## src/rtl/tach_freq_meter.sv

```systemverilog
// Fan tachometer frequency meter: synchronizes and deglitches tach_in, then
// counts filtered rising edges over back-to-back gate windows of GATE_CYCLES clocks.
module tach_freq_meter #(
  parameter int GATE_CYCLES = 100000000,
  parameter int CNT_W       = 16,
  parameter int FILT        = 4
) (
  input  logic             clk,
  input  logic             reset_p,
  input  logic             enable,
  input  logic             tach_in,
  output logic [CNT_W-1:0] freq,
  output logic             freq_valid,
  output logic             overflow,
  output logic             stalled
);

  localparam int GW = (GATE_CYCLES > 1) ? $clog2(GATE_CYCLES) : 1;
  localparam int FW = $clog2(FILT + 1);
  localparam logic [GW-1:0]    GATE_LAST = GW'(GATE_CYCLES - 1);
  localparam logic [FW-1:0]    FILT_LAST = FW'(FILT - 1);
  localparam logic [CNT_W-1:0] CNT_MAX   = '1;

  typedef enum logic {IDLE, COUNT} state_t;

  logic [1:0]       sync_q;
  logic             filt_q, filt_d, filt_prev_q;
  logic [FW-1:0]    fcnt_q, fcnt_d;
  logic             edge_pulse;

  state_t           state_q, state_d;
  logic [GW-1:0]    gate_q, gate_d;
  logic [CNT_W-1:0] ecnt_q, ecnt_d;
  logic             sat_q, sat_d;
  logic [CNT_W-1:0] freq_q, freq_d;
  logic             ovf_q, ovf_d;
  logic             stall_q, stall_d;
  logic             valid_q, valid_d;
  logic             at_max, inc;

  // Synchronizer and filter free-run so a level already high at enable rise is not an edge.
  always_comb begin
    filt_d = filt_q;
    fcnt_d = '0;
    if (sync_q[1] != filt_q) begin
      if (fcnt_q == FILT_LAST) filt_d = sync_q[1];
      else                     fcnt_d = fcnt_q + FW'(1);
    end
  end

  assign edge_pulse = filt_q & ~filt_prev_q;
  assign at_max     = (ecnt_q == CNT_MAX);
  assign inc        = edge_pulse & ~at_max;

  always_comb begin
    state_d = state_q;
    gate_d  = gate_q;
    ecnt_d  = ecnt_q;
    sat_d   = sat_q;
    freq_d  = freq_q;
    ovf_d   = ovf_q;
    stall_d = stall_q;
    valid_d = 1'b0;
    case (state_q)
      IDLE: begin
        gate_d = '0;
        ecnt_d = '0;
        sat_d  = 1'b0;
        if (enable) state_d = COUNT;
      end
      COUNT: begin
        if (!enable) begin
          // Partial window is dropped, including on the final gate cycle.
          state_d = IDLE;
          gate_d  = '0;
          ecnt_d  = '0;
          sat_d   = 1'b0;
        end else if (gate_q == GATE_LAST) begin
          freq_d  = ecnt_q + CNT_W'(inc);
          ovf_d   = sat_q | (edge_pulse & at_max);
          stall_d = (ecnt_q == '0) & ~edge_pulse;
          valid_d = 1'b1;
          gate_d  = '0;
          ecnt_d  = '0;
          sat_d   = 1'b0;
        end else begin
          gate_d = gate_q + GW'(1);
          ecnt_d = ecnt_q + CNT_W'(inc);
          sat_d  = sat_q | (edge_pulse & at_max);
        end
      end
      default: state_d = IDLE;
    endcase
  end

  always_ff @(posedge clk or posedge reset_p) begin
    if (reset_p) begin
      sync_q      <= '0;
      filt_q      <= 1'b0;
      filt_prev_q <= 1'b0;
      fcnt_q      <= '0;
      state_q     <= IDLE;
      gate_q      <= '0;
      ecnt_q      <= '0;
      sat_q       <= 1'b0;
      freq_q      <= '0;
      ovf_q       <= 1'b0;
      stall_q     <= 1'b0;
      valid_q     <= 1'b0;
    end else begin
      sync_q      <= {sync_q[0], tach_in};
      filt_q      <= filt_d;
      filt_prev_q <= filt_q;
      fcnt_q      <= fcnt_d;
      state_q     <= state_d;
      gate_q      <= gate_d;
      ecnt_q      <= ecnt_d;
      sat_q       <= sat_d;
      freq_q      <= freq_d;
      ovf_q       <= ovf_d;
      stall_q     <= stall_d;
      valid_q     <= valid_d;
    end
  end

  assign freq       = freq_q;
  assign freq_valid = valid_q;
  assign overflow   = ovf_q;
  assign stalled    = stall_q;

endmodule
```

## config.mk

```make
export PLATFORM = asap7
export DESIGN_NAME = tach_freq_meter
export DESIGN_NICKNAME = d
export VERILOG_FILES = /design/src/rtl/tach_freq_meter.sv
export SDC_FILE = /design/constraint.sdc
export NUM_CORES = 1
export LEC_CHECK = 0
export ABC_AREA = 1
export BUFFER_PORTS_ARGS = -buffer_cell BUFx2_ASAP7_75t_R
export CAP_MARGIN = 10
export CORE_MARGIN = 2
export CORE_UTILIZATION = 55
export CORNER = WC
export DETAILED_ROUTE_END_ITERATION = 16
export GPL_TIMING_DRIVEN = 0
export PLACE_DENSITY = 0.78
export SLEW_MARGIN = 5
export SYNTH_ARGS = -nofsm -noshare
export SYNTH_HDL_FRONTEND = slang
export SYNTH_SLANG_ARGS = --single-unit
```

## constraint.sdc

```tcl
# times in ps, capacitances in fF
create_clock -name clk -period 440 [get_ports clk]
set_input_delay 110 -clock clk [delete_from_list [all_inputs] [get_ports clk]]
set_output_delay 110 -clock clk [all_outputs]
set_load 1 [all_outputs]
```

==> flow_summary.ini, run 1 <==
[synthesis]
synth_area_um2 = 57.3
synth_common_cells = DFFASRHQNx1 (71), INVx1 (58), NAND2x1 (40), AND3x1 (36), NOR2x1 (29)
synth_top_area_cell = DFFASRHQNx1
yosysWarnings = 1
ys_seq_elements = 71
synth_ff_type = DFFASRHQNx1
synth_most_common_cell = DFFASRHQNx1
synth_cell_types = 35
async_flop_share_pct = 100
yosysTopAreaCellShare_pct = 47.0
ys_seq_area_share_pct = 47.0
synthTopCellsByArea = DFFASRHQNx1 (47%), NAND2x1 (6.1%), AND3x1 (5.5%), AOI21x1 (5.3%), OAI21x1 (5.1%)
synth_cells = 386
avgSynthCellArea_um2 = 0.148

[placement]
place_congestion = 0.575
place_hpwl_um = 726
placed_area_um2 = 65.0
dp.cells = 554
numPortBuffers = 22

[sta]
slew_headroom_pct = 63.6
max_clock_freq_mhz = 2300
period_minus_slack_ps = 434
tightest_slew_ps = 116
setup_tns_ps = 0
finalClockSkew_ps = 9.54
hold_viol = 0
drv_slew = 0
rsz0062_at_grt = yes
finalSetupViolCount = 0
fin_crit_sh_pct = 98.6

[route]
vias = 3908
drt_wl_total_mm = 1.04
dr.pass1.iters = 2
viasPerCell = 6.17
drt_iter0_markers = 87
drt.antenna.violating_nets = 0
routedWlPerCell_um = 1.64
drc = 0

[final_layout]
final_cells = 633
num_antenna_cells = 0
syn_to_final_growth_pct = 26.5
final_area_um2 = 72.5
nets = 558
drive_above_1_share_pct = 32.9
fillers = 484
fin_util_pct = 71.5
seqCellArea_um2 = 26.9
multi_input_area_um2 = 27.0

[floorplan]
coreArea_um2 = 101
start_util_pct = 56.5
boundaryPins = 23
die_h_um = 14.2
die_area_um2 = 202
die_w_um = 14.2
fp-row-count = 37

[setup_path]
cp-end-kind = register
critPathKind = reg2reg
cp-start-kind = register
worstReg2RegStart = gate_q[2]
crit_required_ps = 506
arrival_ps = 500
worstSetupStartpoint = gate_q[2]
worst-path-max-fanout = 10

[global_route]
first_global_vias = 3602
overflow = 0
grt_max_degree = 27
grt_pass1_wl_mm = 1.68
grtUsageTotal_pct = 6.43

[clocking]
cts_tree = done
clk_pin_slew_ps = 53
cts_root_buf = BUFx2
cts_buffers = 9
cts_max_level = 3
clock_latency_ps = 98
clockBufferDepth = 2
cts_sinks = 71

[power_and_ir_drop]
p_leak_nw = 770
peakVddDrop_uv = 1770
power_density_nw_per_um2 = 3360
p_total_uw = 243

[outcome]
outcome = finished clean

[min_path]
hold_class = in2async

[flow_run]
maxCapViolations = 0
layout make-up:
class / instances / share of cell area, %
Multi-Input combinational cell: 244 / 37.2
Sequential cell: 71 / 37.1
Timing Repair Buffer: 88 / 10.4
Tie cell: 71 / 4.28
Inverter: 62 / 4.06
Tap cell: 74 / 2.98
Clock buffer: 15 / 2.15
Buffer: 7 / 1.65
Clock inverter: 1 / 0.121
flip-flops by register name, indices dropped and copies added, names as in the netlist:
signal and count:
state_q 1, stalled 1, freq_valid 1, gate_q 27, overflow 1, freq 16, sat_q 1, sync_q 2
filt_prev_q 1, ecnt_q 16, filt_q 1, fcnt_q 3
repair_timing:
action,4_1_cts,5_1_grt
endpoints found under the setup margin,60,44
resized for setup,9,13
setup buffers,37,24
pin swaps,9,15
hold buffers,0,2
gates cloned,1,0
endpoints found under the hold margin,0,2
per-stage QoR:
| stage | hold WS [ps] | setup WS, ps |
|---|---|---|
| after floorplan | 67.2 | -12.6 |
| final | 26.1 | 6.10 |
| after global routing | 22.3 | -4.99 |
| after detailed placement | 72.1 | -50.6 |
| after global placement | 70.3 | -114 |
| after CTS | 1.43 | 0.989 |
where the power goes:
group	switching (mW)	total [mW]	internal (mW)
registers	0.00396	0.101	0.0972
logic	0.0260	0.0451	0.0185
clock network	0.0498	0.0970	0.0471
total	0.0798	0.243	0.163
metal layers:
layer  part of all wire [%]  routed length [um]  up-vias  GRT usage (%)
M1                        -                   -     1500              -
M2                       39                 402     2188           15.1
M3                       49                 507      202           12.6
M4                       10                 105       18           1.93
M5                      2.2                  23        0           1.87
M6                        0                   0        0              0
M7                        0                   0        -              0
cells by family after synthesis:
| group | after synthesis | synth area share (%) |
|---|---|---|
| AO/OA/AOI/OAI | 61 | 12.2 |
| XOR/XNOR | 12 | 3.36 |
| buffers and inverters | 70 | 6.82 |
| flip-flops | 71 | 47.0 |
| other | 1 | 0.0764 |
| AND/OR/NAND/NOR | 171 | 30.6 |
layout by cell type, fill, tap and decap left out, drive strengths merged, types with 4 or more instances in the layout:
| master | synthesis | routed |
|---|---|---|
| AOI21 | 26 | 26 |
| OA21 | 4 | 4 |
| NAND2 | 45 | 45 |
| DFFASRHQN | 71 | 71 |
| TIEHI | 1 | 71 |
| XNOR2 | 5 | 5 |
| AND3 | 37 | 37 |
| NOR2 | 47 | 47 |
| BUF | 8 | 110 |
| AND2 | 12 | 12 |
| NAND3 | 6 | 6 |
| AND4 | 8 | 8 |
| OAI21 | 25 | 25 |
| AO21 | 5 | 5 |
| AND5 | 4 | 4 |
| INV | 62 | 63 |
| XOR2 | 7 | 7 |
worst paths after layout:
kind / endpoint / slack (ps) / cells after the start
hold / removal: fcnt_q[0] / 26 / 2
setup reg to reg: gate_q[24] / 6 / 11
hold reg to reg: sync_q[1] / 70 / 1
setup / recovery: gate_q[24] / 6 / 11
max in group asynchronous: freq[8] / 261 / 4
min in group clk: sync_q[0] / 30 / 2
worst max-delay path, stage by stage (launching register included):
cell	delay, ps
DFFASRHQNx1	105
INVx2	24
AND4x2	34
NAND2x2	23
NOR2x2	24
NAND2x2	33
INVx3	21
AOI21x1	23
BUFx6f	39
BUFx12f	34
OAI21x1	18
AOI21x1	20
Power figures use the tool's default switching activity.
==> run 2: changes to the inputs <==
ABC_AREA = unset   (was 1)
CORE_MARGIN = unset   (was 2)
SETUP_SLACK_MARGIN = 15.0   (was unset)
==> flow_summary.ini, run 2 <==
[outcome]
outcome = complete, but fails checks
failed_checks = setup timing

[synthesis]
synth_ff_type = DFFASRHQNx1
yosysWarnings = 1
ys_seq_area_share_pct = 50.8
synth_top_area_cell = DFFASRHQNx1
synth_cell_types = 26
ys_seq_elements = 71
synth_common_cells = DFFASRHQNx1 (71), INVx1 (40), AND2x2 (30), AND3x1 (24), NOR2x1 (23)
async_flop_share_pct = 100
synth_compound_area_share_pct = 8.01
synthAdderAreaFrac_pct = 0
avgSynthCellArea_um2 = 0.151
synth_most_common_cell = DFFASRHQNx1
synthSimpleGateAreaFrac_pct = 27.7
yosysTopAreaCellShare_pct = 50.8
synth_comb_area_leader = simple AND/OR/NAND/NOR gates
synth_xor_area_share_pct = 6.39
synth_cells = 351
synthTopCellsByArea = DFFASRHQNx1 (51%), AND2x2 (5.0%), AND3x1 (4.0%), NOR2x1 (3.8%), OR4x1 (3.5%)
synth_area_um2 = 52.9

[final_layout]
regMostFlops = gate_q
final_cell_mix = BUFx2 (73), DFFASRHQNx1 (71), TIEHIx1 (71), INVx1 (39), AND2x2 (29)
num_antenna_cells = 0
syn_to_final_growth_pct = 25.0
fillers = 485
largest_reg_flops = 27
drive_above_1_share_pct = 35.3
final_common_cell = BUFx2
nets = 502
final_cells = 574

[global_route]
first_global_vias = 3492
grt_pass1_wl_mm = 1.55
overflow = 0
grt_max_degree = 25
grtUsageTotal_pct = 8.56

[sta]
period_minus_slack_ps = 525
tightest_slew_ps = 110
fin_ws_ps = -85.0
drv_slew = 0
fin_crit_sh_pct = 119
finalSetupViolCount = 51
setup_tns_ps = -2024
rsz0062_at_grt = yes
finalClockSkew_ps = 9.43
hold_viol = 0
hold_slack_ps = 12.5
slew_headroom_pct = 65.6
max_clock_freq_mhz = 1900

[setup_path]
worst-path-max-fanout = 5
cp-start-kind = register
cp-end-kind = register
arrival_ps = 590
crit_required_ps = 505
critPathKind = reg2reg

[route]
viasPerCell = 6.36
vias = 3649
dr.pass1.iters = 3
routedWlPerCell_um = 1.61
drt.antenna.violating_nets = 0
drt_iter0_markers = 127
m3_length_um = 488
dr.max_layer_used = M5
wirelength_m2_um = 332
drc = 0
wl_m4_um = 80
drt_wl_total_um = 927

[clocking]
clk_pin_slew_ps = 54
cts_tree = done
clock_latency_ps = 95
cts_buffers = 9
cts_max_level = 3
clockBufferDepth = 2
cts_root_buf = BUFx2
cts_sinks = 71

[flow_run]
maxCapViolations = 0

[floorplan]
boundaryPins = 23
coreArea_um2 = 95.0
die_w_um = 11.8
fp-row-count = 36
die_h_um = 11.8
die_area_um2 = 139
start_util_pct = 55.7

[placement]
place_congestion = 0.560
place_hpwl_um = 629
dpl_worst_slack_ps = -116
dp.cells = 518
numPortBuffers = 22

[power_and_ir_drop]
peakVddDrop_uv = 1340
seqPwrFrac_pct = 45.9
p_int_uw = 156
p_clk_share_pct = 38.2
comb_power_share_pct = 15.8
power_switching_uw = 75.3
swShare_pct = 32.5
power_density_nw_per_um2 = 3500
p_leak_nw = 764

[min_path]
hold_class = in2reg
==> run 2: cell types whose count changed in the layout (fill, tap and decap cells not counted), sizes merged, moves of 13 or more <==
cell | previous run | this run
OR4 | 3 | 18
OAI21 | 25 | 10
NAND2 | 45 | 15
AOI21 | 26 | 5
OR3 | 3 | 18
AND2 | 12 | 30
NOR2 | 47 | 23
AND3 | 37 | 24
INV | 63 | 42
==> run 2: routing by layer <==
layer,global-route usage [%],up-vias
M1,-,1394
M2,19.4,2053
M3,18.3,179
M4,1.72,23
M5,2.59,0
M6,0,0
M7,0,-
==> run 2: power groups by stage <==
stage	combinational (mW)	sequential (mW)	clock, mW
finish	0.0367	0.107	0.0887
global route	0.0389	0.107	0.0945
floorplan	0.0288	0.110	0
global placement	0.0321	0.110	0
CTS	0.0363	0.106	0.0900
detailed placement	0.0342	0.110	0
==> run 2: layout make-up <==
cell class | count | area, um2 | share of cell area (%)
inverter | 40 | 1.78 | 2.69
timing repair buffer | 70 | 6.04 | 9.12
tap | 72 | 2.10 | 3.17
tie | 71 | 3.11 | 4.69
clock buffer | 13 | 1.28 | 1.94
buffer | 16 | 1.85 | 2.80
multi-input combinational | 219 | 23.0 | 34.7
sequential | 71 | 26.9 | 40.7
clock inverter | 2 | 0.160 | 0.242
==> run 2: cells by family (layout without fill, tap and decap cells) <==
family,Yosys count,count (layout)
buffers and inverters,60,141
AOI/OAI and AO/OA,41,41
DFF,71,71
other,1,71
and+or+nand+nor,157,157
xor gates and xnor gates,21,21
==> run 2: stage by stage <==
| stage | instance area, um2 | utilization (%) | total power, mW |
|---|---|---|---|
| after floorplan | 56.5 | - | 0.138 |
| after global routing | 66.2 | 69.7 | 0.240 |
| after CTS | 65.3 | 68.7 | 0.233 |
| after global placement | 60.2 | 63.4 | 0.142 |
| after detailed placement | 61.0 | 64.2 | 0.145 |
| final | 66.2 | 69.7 | 0.232 |
==> run 2: what timing repair did <==
action | 4_1_cts | 5_1_grt
endpoints found under the setup margin | 56 | 56
hold endpoints to repair | 0 | 1
hold buffers | 0 | 1
gates resized for setup | 21 | 6
pin swaps | 16 | 9
setup buffers | 34 | 7
gates cloned | 3 | 0
==> run 2: path summary, 6_finish.rpt <==
kind / start / to / slack [ps] / cells past startpoint
max in group asynchronous: reset_p / ecnt_q[12] / 298 / 4
worst max-delay path: gate_q[2] / gate_q[19] / -85 / 9
worst min register to register: sync_q[0] / sync_q[1] / 68 / 1
min in group asynchronous: reset_p / gate_q[20] / 19 / 2
worst max register to register: gate_q[2] / gate_q[19] / -85 / 9
worst min-delay path: enable / state_q / 12 / 1
==> run 2: worst max-delay path, stage by stage, from the launching register on <==
cell,delay (ps)
DFFASRHQNx1,107
OR5x1,81
BUFx6f,33
OR4x1,63
BUFx6f,31
OR4x1,66
BUFx6f,39
BUFx6f,26
XNOR2x1,16
AND2x2,33
==> run 3: changes to the inputs <==
SETUP_SLACK_MARGIN = 20.0   (was 15.0)
==> flow_summary.ini, run 3 (synthesized netlist as in run 2, its figures left out) <==
[route]
dr.pass1.iters = 4
drt_iter0_markers = 94
viasPerCell = 6.33
routedWlPerCell_um = 1.66
drc = 0
drt.antenna.violating_nets = 0
drt_wl_total_um = 949
vias = 3627

[floorplan]
start_util_pct = 55.7
die_w_um = 11.8
boundaryPins = 23
fp-row-count = 36
coreArea_um2 = 95.0
die_area_um2 = 139
die_h_um = 11.8

[global_route]
m2_usage_pct = 19.9
first_global_vias = 3380
grtUsageTotal_pct = 8.62
grt_use_m3_pct = 18.1
grt_max_degree = 30
top_usage_layer = M2
overflow = 0
grt_pass1_wl_mm = 1.55
grt_use_m4_pct = 1.92

[setup_path]
critPathKind = reg2reg
cp-start-kind = register
arrival_ps = 589
critical_path.slowest_cell = DFFASRHQNx1
crit_required_ps = 508
cp_cell_sequence = OR5x1 > BUFx6f > OR4x1 > BUFx6f > OR4x1 > BUFx6f > BUFx6f > XNOR2x1 > AND2x2
cp_top_family = simple AND/OR/NAND/NOR gates
worst-path-max-fanout = 5
max_stage_delay_ps = 107
cp-end-kind = register
crit_top_cell = BUFx6f
cp_num_buf_inv = 4

[clocking]
cts_buffers = 9
clockBufferDepth = 2
cts_sinks = 71
cts_max_level = 3
clk_pin_slew_ps = 54
cts_tree = done
clock_latency_ps = 97
cts_root_buf = BUFx2

[sta]
hold_viol = 0
setup_tns_ps = -2918
fin_crit_sh_pct = 118
drv_slew = 0
max_clock_freq_mhz = 1920
rsz0062_at_grt = yes
finalSetupViolCount = 59
period_minus_slack_ps = 521
tightest_slew_ps = 118
slew_headroom_pct = 63.1
hold_slack_ps = 24.1
finalClockSkew_ps = 9.70
fin_ws_ps = -81.0

[final_layout]
fillers = 460
fin_util_pct = 70.0
final_area_um2 = 66.5
seqCellArea_um2 = 26.9
final_cell_mix = DFFASRHQNx1 (71), TIEHIx1 (71), BUFx2 (63), INVx1 (39), AND2x2 (29)
syn_to_final_growth_pct = 25.6
largest_reg_flops = 27
multi_input_area_um2 = 22.9
regMostFlops = gate_q
nets = 500
drive_above_1_share_pct = 34.1
final_cells = 573
num_antenna_cells = 0

[placement]
dp.cells = 517
place_hpwl_um = 626
numPortBuffers = 22
placed_area_um2 = 60.9
dpl_worst_slack_ps = -118
place_congestion = 0.574

[outcome]
failed_checks = setup timing
outcome = complete, but fails checks

[power_and_ir_drop]
p_total_uw = 244
comb_power_share_pct = 15.4
power_switching_uw = 78.2
p_clk_share_pct = 41.0
seqPwrFrac_pct = 43.7
p_leak_nw = 778
peakVddDrop_uv = 1750
power_density_nw_per_um2 = 3660
swShare_pct = 32.1
p_int_uw = 165

[flow_run]
maxCapViolations = 0

[min_path]
hold_class = in2async
[run 3: cell count changes in the layout (fill, tap and decap cells not counted), moves of 2 or more]
cell / delta
BUFx12f: -2
BUFx10: +2
BUFx2: -10
NOR2x1: +4
BUFx3: +3
NOR2x2: -4
BUFx16f: +2
[run 3: worst register-to-register path, stage by stage, from the launching register on]
cell	delay, ps
DFFASRHQNx1	107
OR5x1	82
BUFx6f	32
OR4x1	62
BUFx6f	32
OR4x1	65
BUFx6f	39
BUFx6f	26
XNOR2x1	15
AND2x2	32
[run 3: layout make-up]
class	instances	area share [%]
flip-flops and latches	71	40.5
multi-input cells	220	34.5
repair buffers	67	9.03
tie cells	71	4.67
well taps	72	3.16
plain buffers	16	2.96
inverters	40	2.67
clock buffers	13	2.17
clock inverters	3	0.373
[run 3: worst paths after layout]
check	startpoint	to	cells after the start	slack (ps)
max	gate_q[3]	gate_q[19]	9	-81
min	reset_p	gate_q[15]	2	24
max reg2reg	gate_q[3]	gate_q[19]	9	-81
min reg2reg	sync_q[0]	sync_q[1]	1	69
max in group asynchronous	reset_p	freq[5]	4	269
min in group clk	tach_in	sync_q[0]	2	31
[run 3: what timing repair did]
| action | in CTS | in global routing |
|---|---|---|
| setup endpoints to repair | 56 | 60 |
| endpoints found under the hold margin | 0 | 2 |
| setup buffers | 30 | 5 |
| hold buffers | 0 | 2 |
| gates resized for setup | 26 | 7 |
| pin swaps | 21 | 11 |
| gates cloned | 5 | 2 |
[run 3: metal layers]
layer	routed length, um	up-vias
M2	350	1996
M1	-	1392
M5	21	0
M4	90	19
M6	0	0
M3	487	220
M7	0	-
[run 3: power groups by stage]
stage | combinational (mW) | clock [mW] | sequential (mW)
finish | 0.0374 | 0.0999 | 0.106
detailed placement | 0.0340 | 0 | 0.111
CTS | 0.0362 | 0.100 | 0.107
global placement | 0.0321 | 0 | 0.110
global route | 0.0396 | 0.105 | 0.107
floorplan | 0.0288 | 0 | 0.110
